This run uses the ASAP7 PDK with modified .lib files. The gates' delay, capacitance and power values were changed, so the results differ from those of the original ASAP7. The other PDK files (.lef, .gds, wire RC) are unchanged.

--- config.mk ---
export PLATFORM = asap7
export DESIGN_NAME = vend_ctrl_flat
export DESIGN_NICKNAME = d
export VERILOG_FILES = /design/src/rtl/vend_pkg.sv /design/src/rtl/vend_ctrl_if.sv /design/src/rtl/vend_stock_bank.sv /design/src/rtl/vend_ctrl.sv /design/src/flat_wrapper.sv
export SDC_FILE = /design/constraint.sdc
export NUM_CORES = 1
export LEC_CHECK = 0
export BUFFER_PORTS_ARGS = -buffer_cell BUFx2_ASAP7_75t_R
export CAP_MARGIN = 20
export CORE_UTILIZATION = 40
export CORNER = TC
export DETAILED_ROUTE_END_ITERATION = 8
export PLACE_DENSITY = 0.67
export SKIP_CTS_REPAIR_TIMING = 1
export SYNTH_ARGS = -nofsm -noshare
export SYNTH_HDL_FRONTEND = slang
export SYNTH_SLANG_ARGS = --single-unit
export TC_NLDM_LIB_FILES = /design/modified/asap7sc7p5t_AO_RVT_TT_nldm_211120.lib /design/modified/asap7sc7p5t_INVBUF_RVT_TT_nldm_220122.lib /design/modified/asap7sc7p5t_OA_RVT_TT_nldm_211120.lib /design/modified/asap7sc7p5t_SIMPLE_RVT_TT_nldm_211120.lib /design/modified/asap7sc7p5t_SEQ_RVT_TT_nldm_220123.lib
--- constraint.sdc ---
# times in ps, capacitances in fF
create_clock -name clk -period 495 [get_ports clk]
set_input_delay 49.5 -clock clk [delete_from_list [all_inputs] [get_ports clk]]
set_output_delay 49.5 -clock clk [all_outputs]
set_load 3 [all_outputs]
--- src/rtl/vend_pkg.sv ---
// vend_pkg: shared types and helpers for the vending controller.
//   state_e  - controller FSM states
//   total_w  - width of summed-price / change values
//   sat_add  - unsigned add clipped to an upper limit
package vend_pkg;

    typedef enum logic [2:0] {
        StSelect,
        StCheck,
        StPay,
        StVend,
        StRefund
    } state_e;

    // A sum of n_items prices of credit_w bits never exceeds credit_w + clog2(n_items) bits.
    function automatic int unsigned total_w(input int unsigned n_items,
                                            input int unsigned credit_w);
        return credit_w + $clog2(n_items);
    endfunction

    function automatic int unsigned sat_add(input int unsigned a,
                                            input int unsigned b,
                                            input int unsigned limit);
        int unsigned s;
        s = a + b;
        return (s > limit) ? limit : s;
    endfunction

endpackage

--- src/rtl/vend_ctrl_if.sv ---
// vend_ctrl_if: front-panel bus of the vending controller.
//   master modport - selection/coin/restock stimulus out, status in (debouncers/display side)
//   slave modport  - the controller itself
interface vend_ctrl_if
    import vend_pkg::*;
#(
    parameter int unsigned N_ITEMS  = 4,
    parameter int unsigned CREDIT_W = 8,
    parameter int unsigned STOCK_W  = 6
);
    localparam int unsigned TOTAL_W = total_w(N_ITEMS, CREDIT_W);
    localparam int unsigned IDX_W   = $clog2(N_ITEMS);

    logic [N_ITEMS*CREDIT_W-1:0] price;
    logic [N_ITEMS-1:0]          sel_mask;
    logic                        confirm;
    logic                        cancel;
    logic                        coin_valid;
    logic [CREDIT_W-1:0]         coin_value;
    logic                        restock_valid;
    logic [IDX_W-1:0]            restock_idx;
    logic [STOCK_W-1:0]          restock_qty;

    logic [CREDIT_W-1:0]         credit;
    logic [TOTAL_W-1:0]          total_due;
    logic [TOTAL_W-1:0]          change;
    logic                        change_valid;
    logic [N_ITEMS-1:0]          vend_mask;
    logic                        vend_valid;
    logic                        sold_out;
    logic                        short_funds;
    logic                        coin_reject;
    logic [N_ITEMS*STOCK_W-1:0]  stock;
    logic                        busy;

    modport master (
        output price, sel_mask, confirm, cancel, coin_valid, coin_value,
               restock_valid, restock_idx, restock_qty,
        input  credit, total_due, change, change_valid, vend_mask, vend_valid,
               sold_out, short_funds, coin_reject, stock, busy
    );

    modport slave (
        input  price, sel_mask, confirm, cancel, coin_valid, coin_value,
               restock_valid, restock_idx, restock_qty,
        output credit, total_due, change, change_valid, vend_mask, vend_valid,
               sold_out, short_funds, coin_reject, stock, busy
    );

endinterface

--- src/rtl/vend_stock_bank.sv ---
// vend_stock_bank: per-item stock counters.
//   clk, reset     - clock, asynchronous active-high reset (loads INIT_STOCK)
//   restock_*      - add restock_qty to item restock_idx, saturating; idx >= N_ITEMS ignored
//   dec_mask       - decrement every flagged item by one this cycle
//   stock          - packed counters, item i at [i*STOCK_W +: STOCK_W]
//   zero           - per-item "stock is 0" flags
module vend_stock_bank
    import vend_pkg::*;
#(
    parameter int unsigned N_ITEMS    = 4,
    parameter int unsigned STOCK_W    = 6,
    parameter int unsigned INIT_STOCK = 3
) (
    input  logic                       clk,
    input  logic                       reset,
    input  logic                       restock_valid,
    input  logic [$clog2(N_ITEMS)-1:0] restock_idx,
    input  logic [STOCK_W-1:0]         restock_qty,
    input  logic [N_ITEMS-1:0]         dec_mask,
    output logic [N_ITEMS*STOCK_W-1:0] stock,
    output logic [N_ITEMS-1:0]         zero
);

    localparam int unsigned StockMax = (32'd1 << STOCK_W) - 32'd1;

    logic [STOCK_W-1:0] cnt_q [N_ITEMS];
    logic [STOCK_W-1:0] cnt_d [N_ITEMS];
    logic [STOCK_W-1:0] add   [N_ITEMS];

    always_comb begin
        for (int i = 0; i < N_ITEMS; i++) begin
            add[i] = (restock_valid && (int'(restock_idx) == i)) ? restock_qty : '0;
            // Decrement before clipping so that stock + qty - 1 saturates as one value.
            if (dec_mask[i] && (cnt_q[i] != '0)) begin
                cnt_d[i] = STOCK_W'(sat_add(32'(cnt_q[i]) - 32'd1, 32'(add[i]), StockMax));
            end else begin
                cnt_d[i] = STOCK_W'(sat_add(32'(cnt_q[i]), 32'(add[i]), StockMax));
            end
        end
    end

    always_ff @(posedge clk or posedge reset) begin
        if (reset) begin
            for (int i = 0; i < N_ITEMS; i++) begin
                cnt_q[i] <= STOCK_W'(INIT_STOCK);
            end
        end else begin
            for (int i = 0; i < N_ITEMS; i++) begin
                cnt_q[i] <= cnt_d[i];
            end
        end
    end

    always_comb begin
        for (int i = 0; i < N_ITEMS; i++) begin
            stock[i*STOCK_W +: STOCK_W] = cnt_q[i];
            zero[i]                     = (cnt_q[i] == '0);
        end
    end

endmodule

--- src/rtl/vend_ctrl.sv ---
// vend_ctrl: vending controller top.
//   clk, reset - clock, asynchronous active-high reset
//   bus        - vend_ctrl_if.slave: selection, coins, restock in; credit, due, change,
//                dispense/status pulses, stock and busy out (all registered)
// Flow: SELECT -> CHECK -> PAY -> VEND / REFUND -> SELECT. Dispense and change pulses are
// issued on the edge that enters VEND/REFUND; those states then clear the transaction.
module vend_ctrl
    import vend_pkg::*;
#(
    parameter int unsigned N_ITEMS     = 4,
    parameter int unsigned CREDIT_W    = 8,
    parameter int unsigned STOCK_W     = 6,
    parameter int unsigned INIT_STOCK  = 3,
    parameter int unsigned TIMEOUT_CYC = 1000
) (
    input logic        clk,
    input logic        reset,
    vend_ctrl_if.slave bus
);

    localparam int unsigned TOTAL_W = total_w(N_ITEMS, CREDIT_W);
    localparam int unsigned TimerW  = $clog2(TIMEOUT_CYC);

    state_e               state_q, state_d;
    logic [N_ITEMS-1:0]   sel_q, sel_d;
    logic [CREDIT_W-1:0]  credit_q, credit_d;
    logic [TOTAL_W-1:0]   total_due_q, total_due_d;
    logic [TOTAL_W-1:0]   change_q, change_d;
    logic                 change_valid_q, change_valid_d;
    logic [N_ITEMS-1:0]   vend_mask_q, vend_mask_d;
    logic                 vend_valid_q, vend_valid_d;
    logic                 sold_out_q, sold_out_d;
    logic                 short_funds_q, short_funds_d;
    logic                 coin_reject_q, coin_reject_d;
    logic                 busy_q;
    logic [TimerW-1:0]    timer_q, timer_d;

    logic [N_ITEMS-1:0]   dec_mask;
    logic [N_ITEMS-1:0]   stock_zero;
    logic [CREDIT_W:0]    coin_sum;
    logic [CREDIT_W-1:0]  credit_acc;
    logic [TOTAL_W-1:0]   price_sum;
    logic                 take_coin;
    logic                 go_refund;

    vend_stock_bank #(
        .N_ITEMS    (N_ITEMS),
        .STOCK_W    (STOCK_W),
        .INIT_STOCK (INIT_STOCK)
    ) u_stock_bank (
        .clk           (clk),
        .reset         (reset),
        .restock_valid (bus.restock_valid),
        .restock_idx   (bus.restock_idx),
        .restock_qty   (bus.restock_qty),
        .dec_mask      (dec_mask),
        .stock         (bus.stock),
        .zero          (stock_zero)
    );

    assign coin_sum = {1'b0, credit_q} + {1'b0, bus.coin_value};

    always_comb begin
        price_sum = '0;
        for (int i = 0; i < N_ITEMS; i++) begin
            if (sel_q[i]) begin
                price_sum = price_sum + TOTAL_W'(bus.price[i*CREDIT_W +: CREDIT_W]);
            end
        end
    end

    always_comb begin
        state_d        = state_q;
        sel_d          = sel_q;
        total_due_d    = total_due_q;
        change_d       = change_q;
        change_valid_d = 1'b0;
        vend_mask_d    = vend_mask_q;
        vend_valid_d   = 1'b0;
        sold_out_d     = 1'b0;
        short_funds_d  = 1'b0;
        coin_reject_d  = 1'b0;
        timer_d        = timer_q;
        dec_mask       = '0;
        go_refund      = 1'b0;
        credit_acc     = credit_q;

        // A coin arriving with cancel in CHECK/PAY is dropped silently.
        take_coin = bus.coin_valid &&
                    !(bus.cancel && ((state_q == StCheck) || (state_q == StPay)));
        if (take_coin) begin
            if ((state_q == StVend) || (state_q == StRefund) || coin_sum[CREDIT_W]) begin
                coin_reject_d = 1'b1;
            end else begin
                credit_acc = coin_sum[CREDIT_W-1:0];
            end
        end
        credit_d = credit_acc;

        unique case (state_q)
            StSelect: begin
                if (bus.cancel) begin
                    sel_d = '0;
                end else begin
                    sel_d = sel_q | bus.sel_mask;
                    if (bus.confirm && ((sel_q | bus.sel_mask) != '0)) begin
                        state_d  = StCheck;
                        change_d = '0;
                    end
                end
            end
            StCheck: begin
                total_due_d = price_sum;
                if (bus.cancel) begin
                    go_refund = 1'b1;
                end else if ((sel_q & stock_zero) != '0) begin
                    sold_out_d = 1'b1;
                    go_refund  = 1'b1;
                end else begin
                    state_d = StPay;
                    timer_d = '0;
                end
            end
            StPay: begin
                if (bus.cancel) begin
                    go_refund = 1'b1;
                end else if (bus.confirm) begin
                    timer_d = '0;
                    if (TOTAL_W'(credit_acc) >= total_due_q) begin
                        state_d        = StVend;
                        vend_valid_d   = 1'b1;
                        vend_mask_d    = sel_q;
                        change_d       = TOTAL_W'(credit_acc) - total_due_q;
                        change_valid_d = 1'b1;
                    end else begin
                        short_funds_d = 1'b1;
                    end
                end else if (bus.coin_valid) begin
                    timer_d = '0;
                end else if (timer_q == TimerW'(TIMEOUT_CYC - 1)) begin
                    go_refund = 1'b1;
                end else begin
                    timer_d = timer_q + TimerW'(1);
                end
            end
            StVend: begin
                dec_mask    = sel_q;
                credit_d    = '0;
                sel_d       = '0;
                total_due_d = '0;
                state_d     = StSelect;
            end
            StRefund: begin
                credit_d    = '0;
                sel_d       = '0;
                total_due_d = '0;
                state_d     = StSelect;
            end
            default: state_d = StSelect;
        endcase

        if (go_refund) begin
            state_d        = StRefund;
            change_d       = TOTAL_W'(credit_acc);
            change_valid_d = 1'b1;
        end
    end

    always_ff @(posedge clk or posedge reset) begin
        if (reset) begin
            state_q        <= StSelect;
            sel_q          <= '0;
            credit_q       <= '0;
            total_due_q    <= '0;
            change_q       <= '0;
            change_valid_q <= 1'b0;
            vend_mask_q    <= '0;
            vend_valid_q   <= 1'b0;
            sold_out_q     <= 1'b0;
            short_funds_q  <= 1'b0;
            coin_reject_q  <= 1'b0;
            busy_q         <= 1'b0;
            timer_q        <= '0;
        end else begin
            state_q        <= state_d;
            sel_q          <= sel_d;
            credit_q       <= credit_d;
            total_due_q    <= total_due_d;
            change_q       <= change_d;
            change_valid_q <= change_valid_d;
            vend_mask_q    <= vend_mask_d;
            vend_valid_q   <= vend_valid_d;
            sold_out_q     <= sold_out_d;
            short_funds_q  <= short_funds_d;
            coin_reject_q  <= coin_reject_d;
            busy_q         <= (state_d != StSelect);
            timer_q        <= timer_d;
        end
    end

    assign bus.credit       = credit_q;
    assign bus.total_due    = total_due_q;
    assign bus.change       = change_q;
    assign bus.change_valid = change_valid_q;
    assign bus.vend_mask    = vend_mask_q;
    assign bus.vend_valid   = vend_valid_q;
    assign bus.sold_out     = sold_out_q;
    assign bus.short_funds  = short_funds_q;
    assign bus.coin_reject  = coin_reject_q;
    assign bus.busy         = busy_q;

endmodule

--- src/flat_wrapper.sv ---
// flat-port wrapper written by rule: the top's interface ports become plain ports
module vend_ctrl_flat import vend_pkg::*;
#(
    parameter int unsigned N_ITEMS     = 4,
    parameter int unsigned CREDIT_W    = 8,
    parameter int unsigned STOCK_W     = 6,
    parameter int unsigned INIT_STOCK  = 3,
    parameter int unsigned TIMEOUT_CYC = 1000
)
  (clk, reset, bus_price, bus_sel_mask, bus_confirm, bus_cancel, bus_coin_valid, bus_coin_value, bus_restock_valid, bus_restock_idx, bus_restock_qty, bus_credit, bus_total_due, bus_change, bus_change_valid, bus_vend_mask, bus_vend_valid, bus_sold_out, bus_short_funds, bus_coin_reject, bus_stock, bus_busy);
  vend_ctrl_if #(.N_ITEMS(N_ITEMS), .CREDIT_W(CREDIT_W), .STOCK_W(STOCK_W)) bus_i ();
  input logic clk;
  input logic reset;
  input wire logic [$bits(bus_i.price)-1:0] bus_price;
  input wire logic [$bits(bus_i.sel_mask)-1:0] bus_sel_mask;
  input wire logic [$bits(bus_i.confirm)-1:0] bus_confirm;
  input wire logic [$bits(bus_i.cancel)-1:0] bus_cancel;
  input wire logic [$bits(bus_i.coin_valid)-1:0] bus_coin_valid;
  input wire logic [$bits(bus_i.coin_value)-1:0] bus_coin_value;
  input wire logic [$bits(bus_i.restock_valid)-1:0] bus_restock_valid;
  input wire logic [$bits(bus_i.restock_idx)-1:0] bus_restock_idx;
  input wire logic [$bits(bus_i.restock_qty)-1:0] bus_restock_qty;
  output wire logic [$bits(bus_i.credit)-1:0] bus_credit;
  output wire logic [$bits(bus_i.total_due)-1:0] bus_total_due;
  output wire logic [$bits(bus_i.change)-1:0] bus_change;
  output wire logic [$bits(bus_i.change_valid)-1:0] bus_change_valid;
  output wire logic [$bits(bus_i.vend_mask)-1:0] bus_vend_mask;
  output wire logic [$bits(bus_i.vend_valid)-1:0] bus_vend_valid;
  output wire logic [$bits(bus_i.sold_out)-1:0] bus_sold_out;
  output wire logic [$bits(bus_i.short_funds)-1:0] bus_short_funds;
  output wire logic [$bits(bus_i.coin_reject)-1:0] bus_coin_reject;
  output wire logic [$bits(bus_i.stock)-1:0] bus_stock;
  output wire logic [$bits(bus_i.busy)-1:0] bus_busy;
  assign bus_i.price = bus_price;
  assign bus_i.sel_mask = bus_sel_mask;
  assign bus_i.confirm = bus_confirm;
  assign bus_i.cancel = bus_cancel;
  assign bus_i.coin_valid = bus_coin_valid;
  assign bus_i.coin_value = bus_coin_value;
  assign bus_i.restock_valid = bus_restock_valid;
  assign bus_i.restock_idx = bus_restock_idx;
  assign bus_i.restock_qty = bus_restock_qty;
  assign bus_credit = bus_i.credit;
  assign bus_total_due = bus_i.total_due;
  assign bus_change = bus_i.change;
  assign bus_change_valid = bus_i.change_valid;
  assign bus_vend_mask = bus_i.vend_mask;
  assign bus_vend_valid = bus_i.vend_valid;
  assign bus_sold_out = bus_i.sold_out;
  assign bus_short_funds = bus_i.short_funds;
  assign bus_coin_reject = bus_i.coin_reject;
  assign bus_stock = bus_i.stock;
  assign bus_busy = bus_i.busy;
  vend_ctrl #(.N_ITEMS(N_ITEMS), .CREDIT_W(CREDIT_W), .STOCK_W(STOCK_W), .INIT_STOCK(INIT_STOCK), .TIMEOUT_CYC(TIMEOUT_CYC)) u_core (.clk(clk), .reset(reset), .bus(bus_i));
endmodule
--- asap7_excerpts/config.mk ---
# Some lines of asap7/config.mk
# A value set with ?= is a default, which the design's own settings replace.
export DONT_USE_CELLS          = *x1p*_ASAP7* *xp*_ASAP7*
export DONT_USE_CELLS          += SDF* ICG*
export IO_PLACER_H             ?= M4
export IO_PLACER_V             ?= M5
export PLACE_DENSITY ?= 0.60
export MIN_ROUTING_LAYER       ?= M2
export MIN_CLK_ROUTING_LAYER   ?= M4
export MAX_ROUTING_LAYER       ?= M7
--- asap7_excerpts/tech.lef ---
# Some lines of asap7/lef/asap7_tech_1x_201209.lef
LAYER M1
  TYPE ROUTING ;
  DIRECTION VERTICAL ;
  PITCH 0.036 ;
  WIDTH 0.018 ;
END M1
LAYER M2
  TYPE ROUTING ;
  DIRECTION HORIZONTAL ;
  WIDTH 0.018 ;
  PITCH 0.045 0.036 ;
END M2
LAYER M3
  TYPE ROUTING ;
  DIRECTION VERTICAL ;
  PITCH 0.036 ;
  WIDTH 0.018 ;
END M3
LAYER M4
  TYPE ROUTING ;
  DIRECTION HORIZONTAL ;
  PITCH 0.048 ;
  WIDTH 0.024 ;
END M4
LAYER M5
  TYPE ROUTING ;
  DIRECTION VERTICAL ;
  PITCH 0.048 ;
  WIDTH 0.024 ;
END M5
LAYER M6
  TYPE ROUTING ;
  DIRECTION HORIZONTAL ;
  PITCH 0.064 ;
  WIDTH 0.032 ;
END M6
LAYER M7
  TYPE ROUTING ;
  DIRECTION VERTICAL ;
  PITCH 0.064 ;
  WIDTH 0.032 ;
  TYPE ROUTING ;
  DIRECTION VERTICAL ;
END M7
# Some lines of asap7/lef/asap7sc7p5t_28_R_1x_220121a.lef
SITE asap7sc7p5t
  CLASS CORE ;
  SIZE 0.054 BY 0.270 ;
END asap7sc7p5t
--- asap7_excerpts/setRC.tcl ---
# Some lines of asap7/setRC.tcl
# kohm/um and fF/um, for estimates until the routed wires are extracted.
set_layer_rc -layer M2 -resistance 4.62311E-02 -capacitance 1.84542E-01
set_layer_rc -layer M3 -resistance 3.63251E-02 -capacitance 1.53955E-01
set_layer_rc -layer M4 -resistance 2.03083E-02 -capacitance 1.89434E-01
set_layer_rc -layer M5 -resistance 1.93005E-02 -capacitance 1.71593E-01
set_layer_rc -layer M6 -resistance 1.18619E-02 -capacitance 1.76146E-01
set_layer_rc -layer M7 -resistance 1.25311E-02 -capacitance 1.47030E-01
set_wire_rc -signal -resistance 3.23151E-02 -capacitance 1.73323E-01
set_wire_rc -clock -resistance 5.13971E-02 -capacitance 1.44549E-01
--- asap7_excerpts/modified/cells.lib ---
/* Modified .lib (not the original ASAP7 values) */
/* Excerpt of the modified library that the flow read. It holds, for a selection of cell families,
   the type with the most total area after synthesis (run 1). Some cells of the worst setup path
   after layout (run 1) are included. Some of that path's arcs have their delay table, with only the
   index points near the path's slews and loads. Where several tables fit an arc's edges, the
   slowest sets its delay; tables that set no delay on this path are left out. Further tables are
   examples, with their first few index points only. All files have the units and conditions of the
   first. Everything else is left out. */
/* /design/modified/asap7sc7p5t_AO_RVT_TT_nldm_211120.lib (modified) */
library (asap7sc7p5t_AO_RVT_TT_nldm_211120) {
  delay_model : table_lookup;
  capacitive_load_unit (1,ff);
  leakage_power_unit : "1pW";
  time_unit : "1ps";
  voltage_unit : "1V";
  nom_voltage : 0.7;
  lu_table_template (delay_template_7x7_x1) {
    variable_1 : input_net_transition;
    variable_2 : total_output_net_capacitance;
  }
  cell (AO21x1_ASAP7_75t_R) {
    area : 0.08748;
    leakage_power () {
      value : 169.866;
    }
    pin (Y) {
      direction : output;
      function : "(A1 * A2) + (B)";
    }
    pin (A1) {
      direction : input;
      capacitance : 0.45038;
    }
    pin (A2) {
      direction : input;
      capacitance : 0.461716;
    }
    pin (B) {
      direction : input;
      capacitance : 0.462297;
    }
  }
  cell (AOI221x1_ASAP7_75t_R) {
    area : 0.20412;
    pin (Y) {
      direction : output;
      function : "(!A1 * !B1 * !C) + (!A1 * !B2 * !C) + (!A2 * !B1 * !C) + (!A2 * !B2 * !C)";
      timing () {
        related_pin : "A1";
        timing_sense : negative_unate;
        timing_type : combinational;
        when : "(A2 * B1 * !B2 * !C)";
        cell_rise (delay_template_7x7_x1) {
          index_1 ("5, 10, 20");
          index_2 ("0.72, 1.44");
          values ( \
            "9.05274, 11.7677", \
            "9.88557, 12.623", \
            "11.2945, 14.0462" \
          );
        }
      }
    }
    pin (A1) {
      direction : input;
      capacitance : 0.714644;
    }
    pin (A2) {
      direction : input;
      capacitance : 0.676724;
    }
    pin (B1) {
      direction : input;
      capacitance : 0.714388;
    }
    pin (B2) {
      direction : input;
      capacitance : 0.681295;
    }
    pin (C) {
      direction : input;
      capacitance : 0.704096;
    }
  }
}
/* /design/modified/asap7sc7p5t_INVBUF_RVT_TT_nldm_220122.lib (modified) */
library (asap7sc7p5t_INVBUF_RVT_TT_nldm_211120) {
  lu_table_template (delay_template_7x7_x1) {
    variable_1 : input_net_transition;
    variable_2 : total_output_net_capacitance;
  }
  cell (BUFx2_ASAP7_75t_R) {
    area : 0.0729;
    leakage_power () {
      value : 171.897;
    }
    pin (Y) {
      direction : output;
      function : "A";
      timing () {
        related_pin : "A";
        timing_sense : positive_unate;
        timing_type : combinational;
        cell_rise (delay_template_7x7_x1) {
          index_1 ("5, 10, 20");
          index_2 ("1.44, 2.88");
          values ( \
            "10.6262, 12.7067", \
            "11.7417, 13.7784", \
            "13.7688, 15.8193" \
          );
        }
      }
    }
    pin (A) {
      direction : input;
      capacitance : 0.42208;
    }
  }
  cell (INVx1_ASAP7_75t_R) {
    area : 0.04374;
    leakage_power () {
      value : 121.246;
    }
    pin (Y) {
      direction : output;
      function : "!A";
      timing () {
        related_pin : "A";
        timing_sense : negative_unate;
        timing_type : combinational;
        cell_fall (delay_template_7x7_x1) {
          index_1 ("10, 20, 40");
          index_2 ("1.44, 2.88, 5.76");
          values ( \
            "6.60374, 9.64392, 15.697", \
            "8.6933, 11.9611, 18.0031", \
            "11.5847, 15.9791, 22.7819" \
          );
        }
      }
    }
    pin (A) {
      direction : input;
      capacitance : 0.588932;
    }
  }
}
/* /design/modified/asap7sc7p5t_OA_RVT_TT_nldm_211120.lib (modified) */
library (asap7sc7p5t_OA_RVT_TT_nldm_211120) {
  lu_table_template (delay_template_7x7_x1) {
    variable_1 : input_net_transition;
    variable_2 : total_output_net_capacitance;
  }
  cell (OA21x2_ASAP7_75t_R) {
    area : 0.10206;
    pin (Y) {
      direction : output;
      function : "(A1 * B) + (A2 * B)";
      timing () {
        related_pin : "B";
        timing_sense : positive_unate;
        timing_type : combinational;
        when : "(A1 * !A2)";
        cell_rise (delay_template_7x7_x1) {
          index_1 ("10, 20");
          index_2 ("1.44, 2.88");
          values ( \
            "15.3722, 17.8351", \
            "16.9057, 19.3647" \
          );
        }
      }
    }
    pin (A1) {
      direction : input;
      capacitance : 0.432654;
    }
    pin (A2) {
      direction : input;
      capacitance : 0.456215;
    }
    pin (B) {
      direction : input;
      capacitance : 0.44667;
    }
  }
  cell (OA22x2_ASAP7_75t_R) {
    area : 0.1458;
    leakage_power () {
      value : 322.508;
    }
    pin (Y) {
      direction : output;
      function : "(A1 * B1) + (A1 * B2) + (A2 * B1) + (A2 * B2)";
    }
    pin (A1) {
      direction : input;
      capacitance : 0.426843;
    }
    pin (A2) {
      direction : input;
      capacitance : 0.456973;
    }
    pin (B1) {
      direction : input;
      capacitance : 0.390119;
    }
    pin (B2) {
      direction : input;
      capacitance : 0.432634;
    }
  }
}
/* /design/modified/asap7sc7p5t_SIMPLE_RVT_TT_nldm_211120.lib (modified) */
library (asap7sc7p5t_SIMPLE_RVT_TT_nldm_211120) {
  lu_table_template (delay_template_7x7_x1) {
    variable_1 : input_net_transition;
    variable_2 : total_output_net_capacitance;
  }
  power_lut_template (power_template_7x7_x1) {
    variable_1 : input_transition_time;
    variable_2 : total_output_net_capacitance;
  }
  cell (AND2x2_ASAP7_75t_R) {
    area : 0.08748;
    leakage_power () {
      value : 194.722;
    }
    pin (Y) {
      direction : output;
      function : "(A * B)";
    }
    pin (A) {
      direction : input;
      capacitance : 0.521992;
    }
    pin (B) {
      direction : input;
      capacitance : 0.568428;
    }
  }
  cell (AND4x2_ASAP7_75t_R) {
    area : 0.11664;
    pin (Y) {
      direction : output;
      function : "(A * B * C * D)";
      timing () {
        related_pin : "C";
        timing_sense : positive_unate;
        timing_type : combinational;
        cell_rise (delay_template_7x7_x1) {
          index_1 ("10, 20");
          index_2 ("1.44, 2.88, 5.76");
          values ( \
            "21.875, 24.7117, 29.3179", \
            "22.9729, 25.8159, 30.4329" \
          );
        }
      }
    }
    pin (A) {
      direction : input;
      capacitance : 0.64163;
    }
    pin (B) {
      direction : input;
      capacitance : 0.595247;
    }
    pin (C) {
      direction : input;
      capacitance : 0.592578;
    }
    pin (D) {
      direction : input;
      capacitance : 0.611081;
    }
  }
  cell (FAx1_ASAP7_75t_R) {
    area : 0.20412;
    leakage_power () {
      value : 265.236;
    }
    pin (CON) {
      direction : output;
      function : "(!A * !B) + (!A * !CI) + (!B * !CI)";
      timing () {
        related_pin : "CI";
        timing_sense : negative_unate;
        timing_type : combinational;
        when : "(!A * B)";
        cell_rise (delay_template_7x7_x1) {
          index_1 ("10, 20, 40");
          index_2 ("0.72, 1.44");
          values ( \
            "14.6528, 18.8906", \
            "16.8559, 21.1574", \
            "21.5224, 25.9762" \
          );
        }
      }
      internal_power () {
        related_pin : "CI";
        when : "(!A * B)";
        rise_power (power_template_7x7_x1) {
          index_1 ("5, 10");
          index_2 ("0.72, 1.44");
          values ( \
            "0.353907, 0.355281", \
            "0.351404, 0.352614" \
          );
        }
      }
    }
    pin (SN) {
      direction : output;
      function : "(A * B * !CI) + (A * !B * CI) + (!A * B * CI) + (!A * !B * !CI)";
    }
    pin (A) {
      direction : input;
      capacitance : 1.64426;
    }
    pin (B) {
      direction : input;
      capacitance : 1.79704;
    }
    pin (CI) {
      direction : input;
      capacitance : 1.34501;
    }
  }
  cell (NAND2x1_ASAP7_75t_R) {
    area : 0.08748;
    leakage_power () {
      value : 203.455;
    }
    pin (Y) {
      direction : output;
      function : "(!A) + (!B)";
      timing () {
        related_pin : "A";
        timing_sense : negative_unate;
        timing_type : combinational;
        cell_rise (delay_template_7x7_x1) {
          index_1 ("10, 20");
          index_2 ("0.72, 1.44");
          values ( \
            "7.7392, 9.69856", \
            "10.0804, 12.0029" \
          );
        }
      }
    }
    pin (A) {
      direction : input;
      capacitance : 0.930772;
    }
    pin (B) {
      direction : input;
      capacitance : 0.930911;
    }
  }
  cell (NOR2x1_ASAP7_75t_R) {
    area : 0.08748;
    leakage_power () {
      value : 226.493;
    }
    pin (Y) {
      direction : output;
      function : "(!A * !B)";
      timing () {
        related_pin : "A";
        timing_sense : negative_unate;
        timing_type : combinational;
        cell_rise (delay_template_7x7_x1) {
          index_1 ("5, 10, 20");
          index_2 ("0.72, 1.44");
          values ( \
            "6.2674, 8.16202", \
            "7.28277, 9.19235", \
            "8.89489, 11.0198" \
          );
        }
      }
    }
    pin (A) {
      direction : input;
      capacitance : 1.14155;
    }
    pin (B) {
      direction : input;
      capacitance : 1.15959;
    }
  }
  cell (OR2x2_ASAP7_75t_R) {
    area : 0.08748;
    leakage_power () {
      value : 241.799;
    }
    pin (Y) {
      direction : output;
      function : "(A) + (B)";
    }
    pin (A) {
      direction : input;
      capacitance : 0.420575;
    }
    pin (B) {
      direction : input;
      capacitance : 0.432234;
    }
  }
  cell (OR4x1_ASAP7_75t_R) {
    area : 0.10206;
    pin (Y) {
      direction : output;
      function : "(A) + (B) + (C) + (D)";
      timing () {
        related_pin : "D";
        timing_sense : positive_unate;
        timing_type : combinational;
        cell_fall (delay_template_7x7_x1) {
          index_1 ("5, 10, 20");
          index_2 ("5.76, 11.52");
          values ( \
            "49.0494, 65.6118", \
            "49.8901, 66.4432", \
            "51.4673, 68.0232" \
          );
        }
      }
    }
    pin (A) {
      direction : input;
      capacitance : 0.494825;
    }
    pin (B) {
      direction : input;
      capacitance : 0.45804;
    }
    pin (C) {
      direction : input;
      capacitance : 0.454655;
    }
    pin (D) {
      direction : input;
      capacitance : 0.470803;
    }
  }
  cell (TIEHIx1_ASAP7_75t_R) {
    area : 0.04374;
    leakage_power () {
      value : 1.27141;
    }
    pin (H) {
      direction : output;
      function : "1";
    }
  }
  cell (XNOR2x2_ASAP7_75t_R) {
    area : 0.16038;
    leakage_power () {
      value : 361.902;
    }
    pin (Y) {
      direction : output;
      function : "(A * B) + (!A * !B)";
      timing () {
        related_pin : "A";
        timing_sense : positive_unate;
        timing_type : combinational;
        when : "B";
        cell_rise (delay_template_7x7_x1) {
          index_1 ("5, 10");
          index_2 ("1.44, 2.88");
          values ( \
            "13.4065, 15.669", \
            "14.1133, 16.3756" \
          );
        }
      }
      internal_power () {
        related_pin : "B";
        when : "!A";
        rise_power (power_template_7x7_x1) {
          index_1 ("5, 10, 20");
          index_2 ("1.44, 2.88, 5.76");
          values ( \
            "0.621908, 0.631862, 0.641643", \
            "0.61688, 0.626421, 0.635845", \
            "0.609476, 0.619017, 0.628976" \
          );
        }
      }
    }
    pin (A) {
      direction : input;
      capacitance : 0.933749;
    }
    pin (B) {
      direction : input;
      capacitance : 0.902734;
    }
  }
}
/* /design/modified/asap7sc7p5t_SEQ_RVT_TT_nldm_220123.lib (modified) */
library (asap7sc7p5t_SEQ_RVT_TT_nldm_220123) {
  lu_table_template (delay_template_7x7) {
    variable_1 : input_net_transition;
    variable_2 : total_output_net_capacitance;
  }
  power_lut_template (passive_power_template_7x1) {
    variable_1 : input_transition_time;
  }
  cell (DFFASRHQNx1_ASAP7_75t_R) {
    area : 0.37908;
    leakage_power () {
      value : 655.02;
    }
    pin (QN) {
      direction : output;
      function : "IQN";
      timing () {
        related_pin : "CLK";
        timing_sense : non_unate;
        timing_type : rising_edge;
        cell_rise (delay_template_7x7) {
          index_1 ("10, 20");
          index_2 ("2.88, 5.76, 11.52");
          values ( \
            "52.717, 63.8623, 83.0424", \
            "55.3742, 66.5156, 85.7118" \
          );
        }
      }
    }
    pin (CLK) {
      direction : input;
      capacitance : 0.347174;
      internal_power () {
        when : "(!D * !RESETN * !SETN * !QN)";
        rise_power (passive_power_template_7x1) {
          index_1 ("5, 10");
          values ( \
            "0.285705, 0.282596" \
          );
        }
      }
    }
    pin (D) {
      direction : input;
      capacitance : 0.421259;
    }
    pin (RESETN) {
      direction : input;
      capacitance : 0.554842;
    }
    pin (SETN) {
      direction : input;
      capacitance : 0.809588;
    }
    ff (IQN,IQNN) {
      clear : "!SETN";
      clocked_on : "CLK";
      next_state : "!D";
      preset : "!RESETN";
    }
  }
}
# results with the modified .lib
Word level (Yosys, flattened, before mapping). Index checks and enable logic that the tools add are counted.

Logic and storage cells: 170. Output and inout bits: 62. Input port bits: 58. Flip-flop bits (word level): 79.

Multiplexer cells: 70. $add $sub $neg: 18. Bitwise gates (word level): 3. Order comparisons: 9. Eq/ne operators: 17. Reductions and logical operators: 36.

Operator list (count): $mux W10 (15); $gt A32 B6 Y1 const B (4); $mux W6 (16); $pmux W10 S2 (3); $add A7 B7 Y8 (4); $mux W8 (4); $add A6 B6 Y7 (4); $gt A7 B6 Y1 const B (4); $sub A6 B1 Y7 const B (4); $logic_not A6 Y1 (4); $mux W3 (8); $reduce_bool A6 Y1 (4); $add A10 B8 Y10 (2); $mux W1 (19); $add A8 B8 Y9 (2); $ne A3 B2 Y1 const B (4); $logic_and A1 B1 Y1 (11); $add A10 B1 Y10 const B (1); $eq A10 B10 Y1 const B (1); $ge A8 B10 Y1 (1); $sub A8 B10 Y10 (1); $pmux W3 S3 (1); $mux W4 (2); $pmux W4 S2 (1); other kinds (23) (33).

Logic depth before layout (Yosys ltp). Gate-level depths: netlist (run 1).

Word-level depth: 13. Gate-level depth with buffers: 27. Gate-level depth less buffers: 24.

Modules after synthesis. A second synthesis (run 1) with hierarchy kept.

Cells, all modules: 975. Area, all modules: 122.108 sq um.

By module, submodules not included: vend_ctrl (area an instance 71.384 sq um, sequential area each 20.849 sq um, instances 1, cells an instance 564); vend_stock_bank (area an instance 50.724 sq um, sequential area each 9.098 sq um, instances 1, cells an instance 411).

Worst setup path after synthesis (run 1). Ideal clock, no wire load.

Kind: register -> register. Start: register u_core.sel_q[0]. End: register u_core.total_due_q[8], in the netlist u_core.bus.total_due[8]. Required time: 480.8 ps. Cell stages (with the launch flop): 28. Library setup time: 14.2 ps. Path slack: 28.8 ps. Arrival time: 452.0 ps. Period minus slack after synthesis: 466.2 ps. Buffers on the path: 4. Path through: DFFASRHQNx1 > INVx1 > BUFx2 > BUFx2 > AND2x2 > NAND2x1 > FAx1 > AO21x1 > BUFx2 > FAx1 > INVx1 > FAx1 > INVx1 > FAx1 > INVx1 > MAJx2 > MAJx2 > FAx1 > FAx1 > AND2x2 > AO21x1 > INVx1 > FAx1 > NAND2x1 > XNOR2x2 > XOR2x2 > AO32x1 > BUFx2.

Word-level cells in the longest chain between the ends: 8.

Ends and longest elaborated chain: start: declaration (line vend_ctrl.sv:25) `logic [N_ITEMS-1:0] sel_q, sel_d;`; start signal: assignment (line vend_ctrl.sv:186) `sel_q <= sel_d;`; $mux W8 * (line vend_ctrl.sv:66) `if (sel_q[i]) begin`; $add A8 B8 Y9 (line vend_ctrl.sv:67) `price_sum = price_sum + TOTAL_W'(bus.price[i*CREDIT_W +: CREDIT_W]);`; $mux W10 * (line vend_ctrl.sv:66); $add A10 B8 Y10 (line vend_ctrl.sv:67); $mux W10 * (line vend_ctrl.sv:66); $add A10 B8 Y10 (line vend_ctrl.sv:67); $mux W10 * (line vend_ctrl.sv:66); $pmux W10 S2 * (line vend_ctrl.sv:100) `unique case (state_q)`; end signal: assignment (line vend_ctrl.sv:188) `total_due_q <= total_due_d;`; end: declaration (line vend_ctrl.sv:27) `logic [TOTAL_W-1:0] total_due_q, total_due_d;`.

Every way passes the cells marked *; elsewhere a longest branch is shown, timed or not. A chain may end at the register's enable or synchronous reset.

Worst setup path in the final report (run 1).
Start: register u_core.credit_q[0], in the netlist u_core.bus.credit[0]. End: register u_core.vend_mask_q[0], in the netlist u_core.bus.vend_mask[0].

Word-level cells in the longest chain between the ends: 6.

Ends and longest elaborated chain: start: declaration (line vend_ctrl.sv:26) `logic [CREDIT_W-1:0] credit_q, credit_d;`; start signal: assignment (line vend_ctrl.sv:187) `credit_q <= credit_d;`; $add A8 B8 Y9 (line vend_ctrl.sv:61) `assign coin_sum = {1'b0, credit_q} + {1'b0, bus.coin_value};`; $logic_or A1 B1 Y1 (line vend_ctrl.sv:92) `if ((state_q == StVend) || (state_q == StRefund) || coin_sum[CREDIT_W]) begin`; $mux W8 (line vend_ctrl.sv:92); $mux W8 * (line vend_ctrl.sv:91) `if (take_coin) begin`; $ge A8 B10 Y1 * (line vend_ctrl.sv:129) `if (TOTAL_W'(credit_acc) >= total_due_q) begin`; $reduce_and A4 Y1 (no source line) *; end signal: assignment (line vend_ctrl.sv:191) `vend_mask_q <= vend_mask_d;`; end: declaration (line vend_ctrl.sv:30) `logic [N_ITEMS-1:0] vend_mask_q, vend_mask_d;`.

Marked as above.

Use of the excerpt's cells after synthesis (run 1).
Instances and area: DFFASRHQNx1 (count 79, area of all instances 29.947 sq um); FAx1 (count 50, area of all instances 10.206 sq um); XNOR2x2 (count 52, area of all instances 8.340 sq um); INVx1 (count 149, area of all instances 6.517 sq um); NAND2x1 (count 70, area of all instances 6.124 sq um); BUFx2 (count 75, area of all instances 5.468 sq um); AND2x2 (count 50, area of all instances 4.374 sq um); AO21x1 (count 38, area of all instances 3.324 sq um); OA22x2 (count 19, area of all instances 2.770 sq um); NOR2x1 (count 27, area of all instances 2.362 sq um); OA21x2 (count 23, area of all instances 2.347 sq um); OR2x2 (count 19, area of all instances 1.662 sq um); OR4x1 (count 7, area of all instances 0.714 sq um); AND4x2 (count 3, area of all instances 0.350 sq um); AOI221x1 (count 1, area of all instances 0.204 sq um); TIEHIx1 (count 1, area of all instances 0.044 sq um); types not in the excerpt (24) (count 178, area of all instances 20.543 sq um); all cells (count 841, area of all instances 105.297 sq um).

Worst setup path after layout (run 1), arc by arc. Extracted parasitics: loads include the wires, and delays are computed at the effective capacitance, not at the whole load.

Kind: register -> register. Clock arrival at the launching flip-flop: 36.9 ps.

Arcs: DFFASRHQNx1 (timing arc CLK to QN, transitions rise to rise, input wire delay 0.0 ps, input transition 14.2 ps, output load 3.22 fF, cell delay 55.0 ps, output arrival 91.9 ps); INVx1 (timing arc A to Y, transitions rise to fall, input wire delay 0.2 ps, input transition 33.9 ps, output load 1.57 fF, cell delay 11.0 ps, output arrival 103.2 ps); NAND2x1 (timing arc A to Y, transitions fall to rise, input wire delay 0.1 ps, input transition 12.3 ps, output load 1.39 fF, cell delay 10.1 ps, output arrival 113.3 ps); FAx1 (timing arc CI to CON, transitions rise to fall, input wire delay 0.1 ps, input transition 12.3 ps, output load 0.70 fF, cell delay 11.9 ps, output arrival 125.3 ps); INVx1 (timing arc A to Y, transitions fall to rise, input wire delay 0.0 ps, input transition 18.9 ps, output load 1.46 fF, cell delay 9.7 ps, output arrival 135.1 ps); FAx1 (timing arc CI to CON, transitions rise to fall, input wire delay 0.1 ps, input transition 11.5 ps, output load 2.47 fF, cell delay 19.3 ps, output arrival 154.5 ps); MAJx2 (timing arc C to Y, transitions fall to fall, input wire delay 0.2 ps, input transition 34.2 ps, output load 0.95 fF, cell delay 24.9 ps, output arrival 179.6 ps); MAJx2 (timing arc C to Y, transitions fall to fall, input wire delay 0.1 ps, input transition 7.6 ps, output load 3.64 fF, cell delay 24.0 ps, output arrival 203.6 ps); OA21x2 (timing arc A1 to Y, transitions fall to fall, input wire delay 0.2 ps, input transition 14.8 ps, output load 4.13 fF, cell delay 21.2 ps, output arrival 225.0 ps); OR4x1 (timing arc C to Y, transitions fall to fall, input wire delay 0.8 ps, input transition 14.9 ps, output load 2.52 fF, cell delay 39.4 ps, output arrival 265.2 ps); OA211x2 (timing arc C to Y, transitions fall to fall, input wire delay 0.1 ps, input transition 22.7 ps, output load 0.84 fF, cell delay 27.8 ps, output arrival 293.1 ps); AOI221x1 (timing arc A1 to Y, transitions fall to rise, input wire delay 0.1 ps, input transition 8.9 ps, output load 0.91 fF, cell delay 10.4 ps, output arrival 303.5 ps); AND4x2 (timing arc C to Y, transitions rise to rise, input wire delay 0.1 ps, input transition 14.2 ps, output load 2.63 fF, cell delay 24.6 ps, output arrival 328.2 ps); MAJx2 (timing arc C to Y, transitions rise to rise, input wire delay 0.2 ps, input transition 13.4 ps, output load 0.82 fF, cell delay 17.2 ps, output arrival 345.7 ps); OAI21x1 (timing arc A2 to Y, transitions rise to fall, input wire delay 0.1 ps, input transition 7.7 ps, output load 1.56 fF, cell delay 7.4 ps, output arrival 353.1 ps); FAx1 (timing arc CI to CON, transitions fall to rise, input wire delay 0.1 ps, input transition 10.2 ps, output load 0.65 fF, cell delay 14.3 ps, output arrival 367.5 ps); AND3x1 (timing arc C to Y, transitions rise to rise, input wire delay 0.0 ps, input transition 24.3 ps, output load 2.71 fF, cell delay 21.5 ps, output arrival 389.1 ps); INVx1 (timing arc A to Y, transitions rise to fall, input wire delay 0.2 ps, input transition 18.3 ps, output load 2.30 fF, cell delay 10.2 ps, output arrival 399.5 ps); OR4x1 (timing arc D to Y, transitions fall to fall, input wire delay 0.1 ps, input transition 12.9 ps, output load 9.33 fF, cell delay 59.3 ps, output arrival 459.0 ps); NAND2x1 (timing arc B to Y, transitions fall to rise, input wire delay 2.7 ps, input transition 64.4 ps, output load 0.56 fF, cell delay 13.0 ps, output arrival 474.7 ps); OA21x2 (timing arc B to Y, transitions rise to rise, input wire delay 0.0 ps, input transition 13.7 ps, output load 0.46 fF, cell delay 14.3 ps, output arrival 489.0 ps).

Arrival time: 489.0 ps. Required time: 519.3 ps. Path slack: 30.3 ps.

# results with the modified .lib
==> key figures, run 1 <==
Run status
  • Outcome: completed

Power and ir drop
  • Switching Share: between 30 and 40%
  • NetSw: 0.540 mW
  • Clock power share: about 8.6%
  • Sequential share of power: 23.4%
  • LEAKAGE: around 140 nW
  • Pwr/cell area: between 10000 and 15000 nW/µm²
  • Maximum VDD drop: roughly 5600 µV
  • P_int: 0.947 mW
  • Comb pwr share: between 60% and 70%

Setup path
  • Crit path launch type: register
  • Worst Setup Path Type: reg2reg
  • Reg-to-reg endpoint: u_core.bus.vend_mask[0]$_DFFE_PP0P_
  • Worst Path Max Fanout: 10
  • Reg2Reg Setup Slack: a little over 30 ps
  • Critical Path RT: approximately 520 ps
  • CP Capture Type: register
  • Reg2reg start: u_core.bus.credit[0]$_DFF_PP0_
  • Reg2Reg Depth: 20
  • Worst EP arrival: approximately 500 ps

CTS
  • Reg clk slew, reported paths: 14 ps
  • Clock root buffer: BUFx4
  • Htree depth: 3
  • Clock sinks: 79
  • CTS tree: built
  • Clock latency on the worst-skew pair: 38 ps
  • Max Buffers Root-to-Sink: 2
  • TritonCTS Buffers: 9

Layout
  • Layout cell share with drive strength beyond 1: between 30 and 40%
  • Fin util: around 45%
  • Fin nets: 1082
  • # fillers: roughly 1400
  • Area of the multi-input gates: approximately 62 µm²
  • Reg area: about 30 µm²
  • Area Growth Syn to Fin: 11.0%
  • Antenna Cells: 0

Route
  • Vias: 7403
  • Avg WL per Cell: slightly below 2 µm
  • Via density: 6.75
  • Number of remaining DRC errors: 0
  • Initial DRC Count: 201
  • First drt pass iteration count: 4
  • Antenna Violating Nets Remaining: 0
  • Final wirelength: 2140 µm

GRT
  • Total track usage: 8.09%
  • GRT M2 Usage: around a fifth
  • Vias in the first global route: between 6000 and 7000
  • Global route hottest layer: M2
  • M3 usage: 15.4%
  • First-pass GRT wire length: ~3500 µm
  • Overflow left after global routing: 0
  • M4 usage: approximately 2.2%
  • Largest net degree at the start of global routing: 45

STA
  • Hold Fails Final Rpt: 0
  • Fin crit share: roughly 94%
  • Worst Tran Pin Value: between 150 and 200 ps
  • TNS Setup: 0 ps
  • Clock skew: 2.72 ps
  • RSZ-0062 raised after global routing: false
  • Worst rel slew slack: 41.7%
  • Slew Viols, Final: 0
  • Max Fclk: between 2 and 2.5 GHz
  • Final setup violation count: 0
  • Fin crit period: around 460 ps

Worst hold path
  • WHS Path Cells: 2
  • Hold Crit Class: in2reg
  • Hold_sp: bus_confirm
  • Hold EP: u_core.bus.vend_valid$_DFF_PP0_

Die
  • Die area: 332 µm²
  • I/O pin total: 120
  • DIE WIDTH: 18.2 µm
  • Core area: 257 µm²
  • Die Y: between 15 and 20 µm
  • Initial core utilization: between 40% and 50%
  • Placement Rows: just under 60

Yosys
  • Async set-reset flop share out of synthesis: 100%
  • Synth Flop Type: DFFASRHQNx1
  • Mapped cell area: about 110 µm²
  • Register area share after synthesis: between 20 and 30%
  • Synth Instances: approximately 840
  • Yosys cell types: 40
  • Synth Warn #: 1
  • Synth Area per Inst: 0.125 µm²
  • Yosys reg bits: a little under 80

Run
  • Max_cap viols: 0

Place
  • Post-DP HPWL: about 1800 µm
  • I/O Buffers: 119
  • GP Congestion: 0.585
==> critical path, stage by stage, from the launching register on <==
cell and delay [ps]:
DFFASRHQNx1 55, INVx1 11, NAND2x1 10, FAx1 12, INVx1 10, FAx1 19, MAJx2 25, MAJx2 24
OA21x2 21, OR4x1 39, OA211x2 28, AOI221x1 10, AND4x2 25, MAJx2 17, OAI21x1 7, FAx1 14
AND3x1 22, INVx1 10, OR4x1 59, NAND2x1 13, OA21x2 14
==> placed cells by master, fill, tap and decap left out, types with 2 or more instances in the layout <==
cell and instances:
AND4x1 8, OR5x1 4, AND2x2 50, AOI21x1 8
OAI22x1 3, BUFx4 9, MAJx2 22, OR4x1 7
OA211x2 18, OA22x2 19, AND4x2 3, AO32x1 17
FAx1 50, XOR2x2 10, TIEHIx1 79, INVx3 3
INVx2 3, OR3x1 17, BUFx2 119, OA21x2 23
DFFASRHQNx1 79, XNOR2x2 52, AND3x1 29, INVx4 3
NAND2x1 70, OR2x2 19, INVx1 149, AO221x1 5
AO21x1 38, XNOR2x1 3, BUFx3 5, OAI21x1 15
AO22x1 3, BUFx8 2, AND5x1 3, NOR2x1 27
==> power groups by stage <==
stage,clock [mW],sequential [mW],combinational (mW)
final,0.129,0.348,1.01
after global routing,0.136,0.354,1.05
after CTS,0.130,0.349,1.02
after detailed placement,0,0.353,1.01
after global placement,0,0.352,1.01
after floorplan,0,0.336,0.948
==> kinds of logic after synthesis <==
family | synth area share (%)
simple gates | 20.2
buf+inv | 12.2
compound gates | 16.7
flops | 28.4
fa+ha+maj | 12.4
xor+xnor | 9.94
other cells | 0.0415
==> metal layers <==
layer | vias up | routed length [µm]
M4 | 74 | 209
M6 | 0 | 0
M2 | 4167 | 850
M7 | - | 0
M5 | 0 | 71
M3 | 417 | 1010
M1 | 2745 | -
==> how the worst max path moves through the flow <==
stage	from	to	slack (ps)	depth (start not counted)
CTS	u_core.bus.credit[0]$_DFF_PP0_	u_core.bus.vend_mask[0]$_DFFE_PP0P_	32	20
finish	u_core.bus.credit[0]$_DFF_PP0_	u_core.bus.vend_mask[0]$_DFFE_PP0P_	30	20
detailed placement	u_core.bus.credit[0]$_DFF_PP0_	u_core.bus.vend_mask[0]$_DFFE_PP0P_	35	20
global route	u_core.bus.credit[0]$_DFF_PP0_	u_core.bus.vend_mask[0]$_DFFE_PP0P_	14	20
global placement	u_core.bus.credit[0]$_DFF_PP0_	u_core.bus.vend_mask[0]$_DFFE_PP0P_	42	20
floorplan	u_core.sel_q[0]$_DFFE_PP0P_	u_core.bus.total_due[8]$_DFFE_PP0P_	29	27
==> registers in the layout, indices dropped and copies added, names as in the netlist <==
signal and cells:
u_core.bus.short_funds 1, u_core.timer_q 10, u_core.bus.change_valid 1, u_core.bus.total_due 10, u_core.bus.change 10, u_core.bus.vend_mask 4
u_core.sel_q 4, u_core.bus.vend_valid 1, u_core.bus.sold_out 1, u_core.state_q 3, u_core.bus.busy 1, u_core.u_stock_bank.stock 24
u_core.bus.coin_reject 1, u_core.bus.credit 8
==> area by class of cell <==
cell class              count  share of cell area, %
flip-flops and latches     79                   25.6
tie cells                  79                   2.96
repair buffers            124                   7.79
clock buffers              11                   1.08
multi-input cells         527                   53.4
clock inverters             5                  0.349
well taps                 118                   2.94
inverters                 154                   5.87
==> synth_stat cells, types with 2 or more instances <==
library cell	n	share of area [%]
AND2x2	50	4.2
AND3x1	29	2.4
AND4x1	8	0.78
AND4x2	3	0.33
AND5x1	3	0.33
AO21x1	38	3.2
AO221x1	5	0.69
AO22x1	3	0.37
AO32x1	17	1.9
AOI21x1	8	0.89
BUFx2	75	5.2
BUFx3	2	0.17
BUFx4f	2	0.22
DFFASRHQNx1	79	28
FAx1	50	9.7
INVx1	149	6.2
INVx2	2	0.11
INVx3	2	0.14
MAJx2	22	2.7
NAND2x1	70	5.8
NOR2x1	27	2.2
OA211x2	18	2.0
OA21x2	23	2.2
OA22x2	19	2.6
OAI21x1	15	1.7
OAI22x1	3	0.42
OR2x2	19	1.6
OR3x1	17	1.4
OR4x1	7	0.68
OR5x1	4	0.44
XNOR2x1	3	0.50
XNOR2x2	52	7.9
XOR2x2	10	1.5
==> stage by stage <==
step	cell area, µm²	power [mW]	setup slack, ps	hold WS, ps	cells
after CTS	117	1.49	31.8	22.5	1097
after global routing	117	1.54	14.2	21.4	1097
after detailed placement	115	1.36	34.8	43.4	1081
final	117	1.49	30.3	24.2	1097
after floorplan	109	1.28	28.8	41.7	919
after global placement	115	1.36	41.8	43.5	1081
Power figures use the tool's default switching activity.
==> run 2, diff against run 1 <==
--- a/config.mk
+++ b/config.mk
@@ -5,10 +5,12 @@
 export SDC_FILE = /design/constraint.sdc
 export NUM_CORES = 1
 export LEC_CHECK = 0
+export ABC_AREA = 1
 export BUFFER_PORTS_ARGS = -buffer_cell BUFx2_ASAP7_75t_R
 export CAP_MARGIN = 20
 export CORE_UTILIZATION = 40
 export CORNER = TC
+export CTS_BUF_LIST = BUFx8_ASAP7_75t_R
 export DETAILED_ROUTE_END_ITERATION = 8
 export PLACE_DENSITY = 0.67
 export SKIP_CTS_REPAIR_TIMING = 1
# results with the modified .lib
==> run 2 against run 1 <==
  * Wire length increased by 2.9%
  * Flip-flop and latch count unchanged
  * Critical endpoint is now u_core.bus.total_due[7]$_DFFE_PP0P_
  * Utilization rose by 1.2 points
  * Synthesized area up 3.1%
  * Power rose by 3.8%
  * Largest cell class unchanged
  * Critical path depth rose by 2
  * Synthesized cell count increased by 7.7%
  * Critical path type unchanged
  * Non-clock buffer count down 1
  * Hold slack improved by 6.6 ps
  * Combinational power increased by 5%
  * Die area increased by 2.8%
  * Maximum frequency grew 6.9%
==> key figures, run 2 <==
STA
  • Worst rel slew slack: 58.5%
  • TNS Setup: 0 ps
  • Slew Viols, Final: 0
  • Final setup violation count: 0
  • Max Fclk: 2.30 GHz
  • Hold Fails Final Rpt: 0
  • RSZ-0062 raised after global routing: false
  • Fin crit period: between 400 and 500 ps
  • Clock skew: ~2.8 ps
  • Worst Tran Pin Value: approximately 130 ps
  • Fin crit share: 87.8%

GRT
  • Largest net degree at the start of global routing: between 50 and 60
  • First-pass GRT wire length: 3540 µm
  • Overflow left after global routing: 0
  • Total track usage: ~8%
  • Vias in the first global route: 7430

Route
  • M3 WL post-DR: approximately 1100 µm
  • Initial DRC Count: approximately 160
  • Vias: just under 8000
  • Avg WL per Cell: ~1.8 µm
  • Number of remaining DRC errors: 0
  • Final wirelength: 2210 µm
  • M2 wire length: roughly 800 µm
  • M4 WL: 212 µm
  • Via density: 6.40
  • First drt pass iteration count: 4
  • Antenna Violating Nets Remaining: 0

Setup path
  • CP max stage delay: roughly 48 ps
  • Worst EP arrival: 452 ps
  • Worst-path cell chain: INVx2, NAND2x1, FAx1, NOR2x1, AO21x1, INVx1, FAx1, INVx1, FAx1, INVx1, FAx1, AND2x2, AO21x1, INVx1, FAx1, FAx1, NOR2x1, OAI21x1, AOI21x1, FAx1, OAI21x1, OAI21x1
  • Reg2reg start: u_core.sel_q[0]$_DFFE_PP0P_
  • CP bufs+invs: 5
  • Crit-path leading delay family: adder cells
  • Critical Path RT: 512 ps
  • Worst Path Max Fanout: 16
  • Most used cell, CP: FAx1
  • Crit path launch: u_core.sel_q[0]$_DFFE_PP0P_
  • Worst Setup Path Type: reg2reg
  • CP Capture Type: register
  • Crit path launch type: register
  • Slowest CP cell: DFFASRHQNx1

Place
  • Post-placement cell area: roughly 120 µm²
  • I/O Buffers: between 100 and 150
  • Post-DP HPWL: ~1900 µm
  • GP Congestion: around 0.55

Layout
  • Most frequent cells in the layout: INVx1, BUFx2, NAND2x1
  • Area Growth Syn to Fin: 14.2%
  • Number of flip-flops in the largest register: 24
  • Antenna Cells: 0
  • Post-route cell area: between 100 and 150 µm²
  • Most common cell after layout, fill and taps aside: INVx1
  • Layout cell share with drive strength beyond 1: 26.5%
  • Fin nets: between 1000 and 1500

Yosys
  • Commonest cells post-synth: INVx1, NAND2x1, DFFASRHQNx1
  • Synth Instances: 906
  • Yosys reg bits: between 70 and 80
  • Synth Flop Type: DFFASRHQNx1
  • Synth Area per Inst: about 0.12 µm²
  • Mapped cell area: between 100 and 150 µm²
  • Top cell type's share of synthesized area: approximately 28%
  • Synth Warn #: 1
  • Most common cell in the netlist: INVx1
  • Async set-reset flop share out of synthesis: 100%
  • Synth area leaders: DFFASRHQNx1, FAx1, INVx1, NAND2x1, XOR2x2
  • Yosys cell types: 39
  • Register area share after synthesis: 27.6%
  • Area leader, netlist: DFFASRHQNx1

CTS
  • Clock root buffer: BUFx8
  • TritonCTS Buffers: 9
  • Clock latency on the worst-skew pair: roughly 32 ps
  • Max Buffers Root-to-Sink: 2
  • CTS tree: built
  • Reg clk slew, reported paths: around 9.7 ps
  • Clock sinks: between 70 and 80
  • Htree depth: 3

Worst hold path
  • Hold Crit Class: in2reg
  • Hold_sp: bus_sel_mask[0]

Die
  • Die area: approximately 340 µm²
  • Initial core utilization: roughly 41%
  • Core area: ~270 µm²
  • Die Y: 18.5 µm
  • Placement Rows: 60
  • DIE WIDTH: between 15 and 20 µm
  • I/O pin total: 120

Run
  • Max_cap viols: 0

Power and ir drop
  • Pwr/cell area: 12500 nW/µm²
  • Maximum VDD drop: roughly 5500 µV
  • LEAKAGE: around 150 nW

Run status
  • Outcome: completed
-- run 2: cell families (layout without fill, tap and decap cells) --
logic type / count (synthesis) / in the layout / synth area share, %
compound gates: 180 / 180 / 19.0
flops: 79 / 79 / 27.6
buf+inv: 251 / 358 / 11.5
xor+xnor: 48 / 48 / 7.17
simple gates: 293 / 293 / 24.8
fa+ha+maj: 54 / 54 / 9.88
other cells: 1 / 79 / 0.0403
-- run 2: worst reg2reg max path: stages, from the launching register on --
cell and delay [ps]:
DFFASRHQNx1 48, INVx2 25, NAND2x1 18, FAx1 42, NOR2x1 9, AO21x1 11
INVx1 8, FAx1 16, INVx1 9, FAx1 21, INVx1 11, FAx1 37
AND2x2 13, AO21x1 17, INVx1 10, FAx1 16, FAx1 35, NOR2x1 13
OAI21x1 9, AOI21x1 7, FAx1 29, OAI21x1 9, OAI21x1 8
-- run 2: per-layer routing --
metal / part of all wire (%) / track usage, % / vias up
M2: 36 / 17.6 / 4323
M1: - / - / 2962
M4: 9.6 / 2.35 / 57
M5: 3.2 / 1.90 / 0
M7: 0 / 0 / -
M3: 52 / 16.7 / 413
M6: 0 / 0 / 0
-- run 2: layout make-up --
cell class | instances | area (µm²)
tie cells | 79 | 3.46
well taps | 120 | 3.50
clock inverters | 7 | 0.554
fillers | 1434 | 142
clock buffers | 9 | 1.57
repair buffers | 123 | 9.03
inverters | 219 | 9.78
multi-input cells | 575 | 66.1
flip-flops and latches | 79 | 29.9
-- run 2: path summary, 6_finish.rpt --
path                                                      endpoint  slack [ps]  cells after the start
hold / removal                         u_core.sel_q[0]$_DFFE_PP0P_          31                      3
setup / recovery               u_core.bus.total_due[7]$_DFFE_PP0P_          60                     22
hold reg to reg                u_core.bus.total_due[9]$_DFFE_PP0P_          43                      1
max in group asynchronous      u_core.bus.vend_mask[3]$_DFFE_PP0P_         359                      3
min in group asynchronous  u_core.u_stock_bank.stock[21]$_DFF_PP0_          46                      2
setup reg to reg               u_core.bus.total_due[7]$_DFFE_PP0P_          60                     22
-- run 2: power by group --
| group | switching [mW] | internal (mW) | leakage (nW) |
|---|---|---|---|
| sequential | 0.0626 | 0.267 | 30.0 |
| combinational | 0.515 | 0.543 | 118 |
| clock | 0.0637 | 0.0931 | 4.16 |
-- run 2: through the flow --
stage | cells | util [%] | worst slack (ps) | total power [mW] | hold WS [ps]
2_1_floorplan | 984 | - | 93.0 | 1.26 | 40.1
3_3_place_gp | 1195 | 45.8 | 68.5 | 1.39 | 41.8
3_5_place_dp | 1195 | 45.8 | 60.0 | 1.39 | 41.3
4_1_cts | 1211 | 46.6 | 60.8 | 1.55 | 30.1
5_1_grt | 1211 | 46.6 | 42.1 | 1.61 | 29.5
6_report | 1211 | 46.6 | 60.4 | 1.54 | 30.9
==> run 3, diff against run 2 <==
--- a/config.mk
+++ b/config.mk
@@ -12,9 +12,12 @@
 export CORNER = TC
 export CTS_BUF_LIST = BUFx8_ASAP7_75t_R
 export DETAILED_ROUTE_END_ITERATION = 8
-export PLACE_DENSITY = 0.67
+export PLACE_DENSITY = 0.66
 export SKIP_CTS_REPAIR_TIMING = 1
+export SLEW_MARGIN = 40
 export SYNTH_ARGS = -nofsm -noshare
 export SYNTH_HDL_FRONTEND = slang
+export SYNTH_HIERARCHICAL = 1
+export SYNTH_MINIMUM_KEEP_SIZE = 0
 export SYNTH_SLANG_ARGS = --single-unit
 export TC_NLDM_LIB_FILES = /design/modified/asap7sc7p5t_AO_RVT_TT_nldm_211120.lib /design/modified/asap7sc7p5t_INVBUF_RVT_TT_nldm_220122.lib /design/modified/asap7sc7p5t_OA_RVT_TT_nldm_211120.lib /design/modified/asap7sc7p5t_SIMPLE_RVT_TT_nldm_211120.lib /design/modified/asap7sc7p5t_SEQ_RVT_TT_nldm_220123.lib
# results with the modified .lib
==> run 3 against run 2 <==
  * Clock-buffer cell count did not move
  * Final cell count up 17%
  * Sequential power decreased by 3%
==> key figures, run 3 <==
Yosys
  • Most common cell in the netlist: INVx1
  • Mapped cell area: 132 µm²
  • Area leader, netlist: DFFASRHQNx1
  • Synth Instances: ~1100
  • Synth Warn #: 34
  • Register area share after synthesis: between 20 and 25%
  • Async set-reset flop share out of synthesis: 100%
  • Synth Flop Type: DFFASRHQNx1
  • Synth area leaders: DFFASRHQNx1, OAI21x1, NAND2x1, XOR2x2, AOI21x1
  • Top cell type's share of synthesized area: between 20% and 30%
  • Yosys cell types: 47
  • Synth Area per Inst: about 0.12 µm²
  • Yosys reg bits: between 70 and 80
  • Commonest cells post-synth: INVx1, NAND2x1, NOR2x1, OAI21x1, DFFASRHQNx1

Layout
  • Reg area: approximately 30 µm²
  • Post-route cell area: about 150 µm²
  • Area of the multi-input gates: roughly 87 µm²
  • Number of flip-flops in the largest register: 24
  • Most frequent cells in the layout: INVx1, BUFx2, NAND2x1
  • Fin util: between 40 and 50%
  • Antenna Cells: 0
  • Area Growth Syn to Fin: 10.2%
  • # fillers: ~1700
  • Finished Layout Cells: 1418
  • Layout cell share with drive strength beyond 1: between 20% and 30%
  • Fin nets: around 1400
  • Most common cell after layout, fill and taps aside: INVx1

Die
  • I/O pin total: 120
  • Die area: approximately 400 µm²
  • Die Y: 20.2 µm
  • Placement Rows: between 60 and 70
  • Initial core utilization: between 40% and 50%
  • Core area: 328 µm²
  • DIE WIDTH: slightly above 20 µm

Setup path
  • Worst EP arrival: 457 ps
  • Reg2reg start: u_core/sel_q[0]$_DFFE_PP0P_
  • Crit path launch type: register
  • Reg2Reg Setup Slack: 65 ps
  • Worst Setup Path Type: reg2reg
  • CP Capture Type: register
  • Reg2Reg Depth: 23
  • Worst Path Max Fanout: 3
  • Critical Path RT: approximately 520 ps
  • Reg-to-reg endpoint: u_core/bus.total_due[7]$_DFFE_PP0P_

Place
  • Post-DP HPWL: ~2200 µm
  • Post-placement cell area: roughly 140 µm²
  • I/O Buffers: 119
  • GP Congestion: about 0.55
  • Placed instance count: 1402

CTS
  • Max Buffers Root-to-Sink: 2
  • TritonCTS Buffers: 9
  • Clock sinks: between 70 and 80
  • Clock root buffer: BUFx8
  • Htree depth: 3
  • Reg clk slew, reported paths: between 10 and 15 ps
  • CTS tree: built
  • Clock latency on the worst-skew pair: about 32 ps

Route
  • Avg WL per Cell: 1.81 µm
  • Antenna Violating Nets Remaining: 0
  • M2 wire length: between 1000 and 1500 µm
  • Final wirelength: roughly 2600 µm
  • Via density: 6.45
  • M4 WL: approximately 180 µm
  • Vias: 9148
  • First drt pass iteration count: 4
  • M3 WL post-DR: approximately 1300 µm
  • Initial DRC Count: 139
  • Number of remaining DRC errors: 0

STA
  • Worst rel slew slack: ~60%
  • TNS Setup: 0 ps
  • Fin crit share: a little under 90%
  • Hold Fails Final Rpt: 0
  • Clock skew: about 2.7 ps
  • Slew Viols, Final: 0
  • Final setup violation count: 0
  • Fin crit period: between 400 and 500 ps
  • RSZ-0062 raised after global routing: false
  • Max Fclk: around 2.3 GHz
  • Worst Tran Pin Value: ~130 ps

Power and ir drop
  • Pwr/cell area: 11000 nW/µm²
  • LEAKAGE: roughly 200 nW
  • Total chip power: between 1.5 and 2 mW
  • Maximum VDD drop: approximately 3000 µV

Worst hold path
  • Hold EP: u_core/sel_q[1]$_DFFE_PP0P_
  • Hold Crit Class: in2reg
  • Hold_sp: bus_sel_mask[1]
  • WHS Path Cells: 2

GRT
  • Total track usage: 7.80%
  • First-pass GRT wire length: between 4000 and 5000 µm
  • Largest net degree at the start of global routing: between 50 and 60
  • Overflow left after global routing: 0
  • Vias in the first global route: between 8000 and 9000

Run status
  • Outcome: completed

Run
  • Max_cap viols: 0
-- run 3: cell count changes after synthesis, sizes merged, moves of 6 or more --
cell,change
AND3,+8
BUF,+14
XNOR2,+12
NAND3,+7
NAND2,+38
OAI21,+50
XOR2,+23
AOI22,-20
OA21,+6
AO32,+7
FA,-22
NOR2,+52
AOI21,+38
OR3,-11
-- run 3: power breakdown --
| group | switching [mW] | internal (mW) | total (mW) |
|---|---|---|---|
| logic | 0.550 | 0.575 | 1.12 |
| clock network | 0.0634 | 0.0919 | 0.155 |
| registers | 0.0695 | 0.251 | 0.320 |
-- run 3: cells by family (layout without fill, tap and decap cells) --
| logic type | count (synthesis) | count (layout) | synth area share, % |
|---|---|---|---|
| adders and majority gates | 31 | 31 | 4.62 |
| and+or+nand+nor | 395 | 395 | 29.1 |
| buffers and inverters | 264 | 358 | 11.3 |
| other | 2 | 79 | 0.0662 |
| xor gates and xnor gates | 83 | 83 | 10.2 |
| AOI/OAI and AO/OA | 259 | 259 | 22.0 |
| DFF | 79 | 79 | 22.7 |
-- run 3: worst max-delay path by stage --
stage / startpoint / cells past startpoint / slack (ps) / end
2_1_floorplan: u_core/sel_q[0]$_DFFE_PP0P_ / 24 / 74 / u_core/bus.total_due[7]$_DFFE_PP0P_
3_3_place_gp: bus_coin_value[0] / 22 / 70 / u_core/bus.change[4]$_DFFE_PP0P_
3_5_place_dp: bus_coin_value[0] / 22 / 60 / u_core/bus.change[1]$_DFFE_PP0P_
4_1_cts: u_core/sel_q[0]$_DFFE_PP0P_ / 23 / 64 / u_core/bus.total_due[7]$_DFFE_PP0P_
5_1_grt: u_core/sel_q[0]$_DFFE_PP0P_ / 23 / 46 / u_core/bus.total_due[7]$_DFFE_PP0P_
6_report: u_core/sel_q[0]$_DFFE_PP0P_ / 23 / 65 / u_core/bus.total_due[7]$_DFFE_PP0P_
-- run 3: per-layer routing --
metal / track usage, % / part of all wire (%) / vias to the layer above
M2: 18.0 / 39 / 5044
M5: 1.37 / 2.0 / 0
M7: 0 / 0 / -
M3: 16.5 / 51 / 380
M1: - / - / 3662
M4: 1.95 / 7.2 / 62
M6: 0 / 0 / 0
-- run 3: area by class of cell --
cell class                 count  area share, %
clock buffer                   9           1.08
clock inverter                 7          0.340
inverter                     218           6.90
multi-input combinational    768           59.8
sequential                    79           20.6
tap                          134           2.68
tie                           79           2.37
timing repair buffer         124           6.26
-- run 3: stage by stage --
step / setup slack (ps) / hold WS (ps)
4_1_cts: 64.4 / 30.1
5_1_grt: 45.5 / 28.9
2_1_floorplan: 73.8 / 39.5
3_3_place_gp: 69.8 / 41.0
3_5_place_dp: 60.0 / 41.3
6_report: 64.6 / 31.0
-- run 3: critical path, cell delays in order, from the launching register on --
cell and delay [ps]:
DFFASRHQNx1 58, INVx1 12, AND2x2 14, INVx1 8, FAx1 40, NOR2x1 9
AO21x1 10, INVx1 8, FAx1 16, INVx1 9, FAx1 14, INVx1 11
FAx1 36, NOR2x1 8, AO21x1 11, INVx1 8, FAx1 16, INVx1 11
FAx1 24, AO221x1 22, OAI21x1 8, FAx1 30, OR2x2 20, AO32x1 20
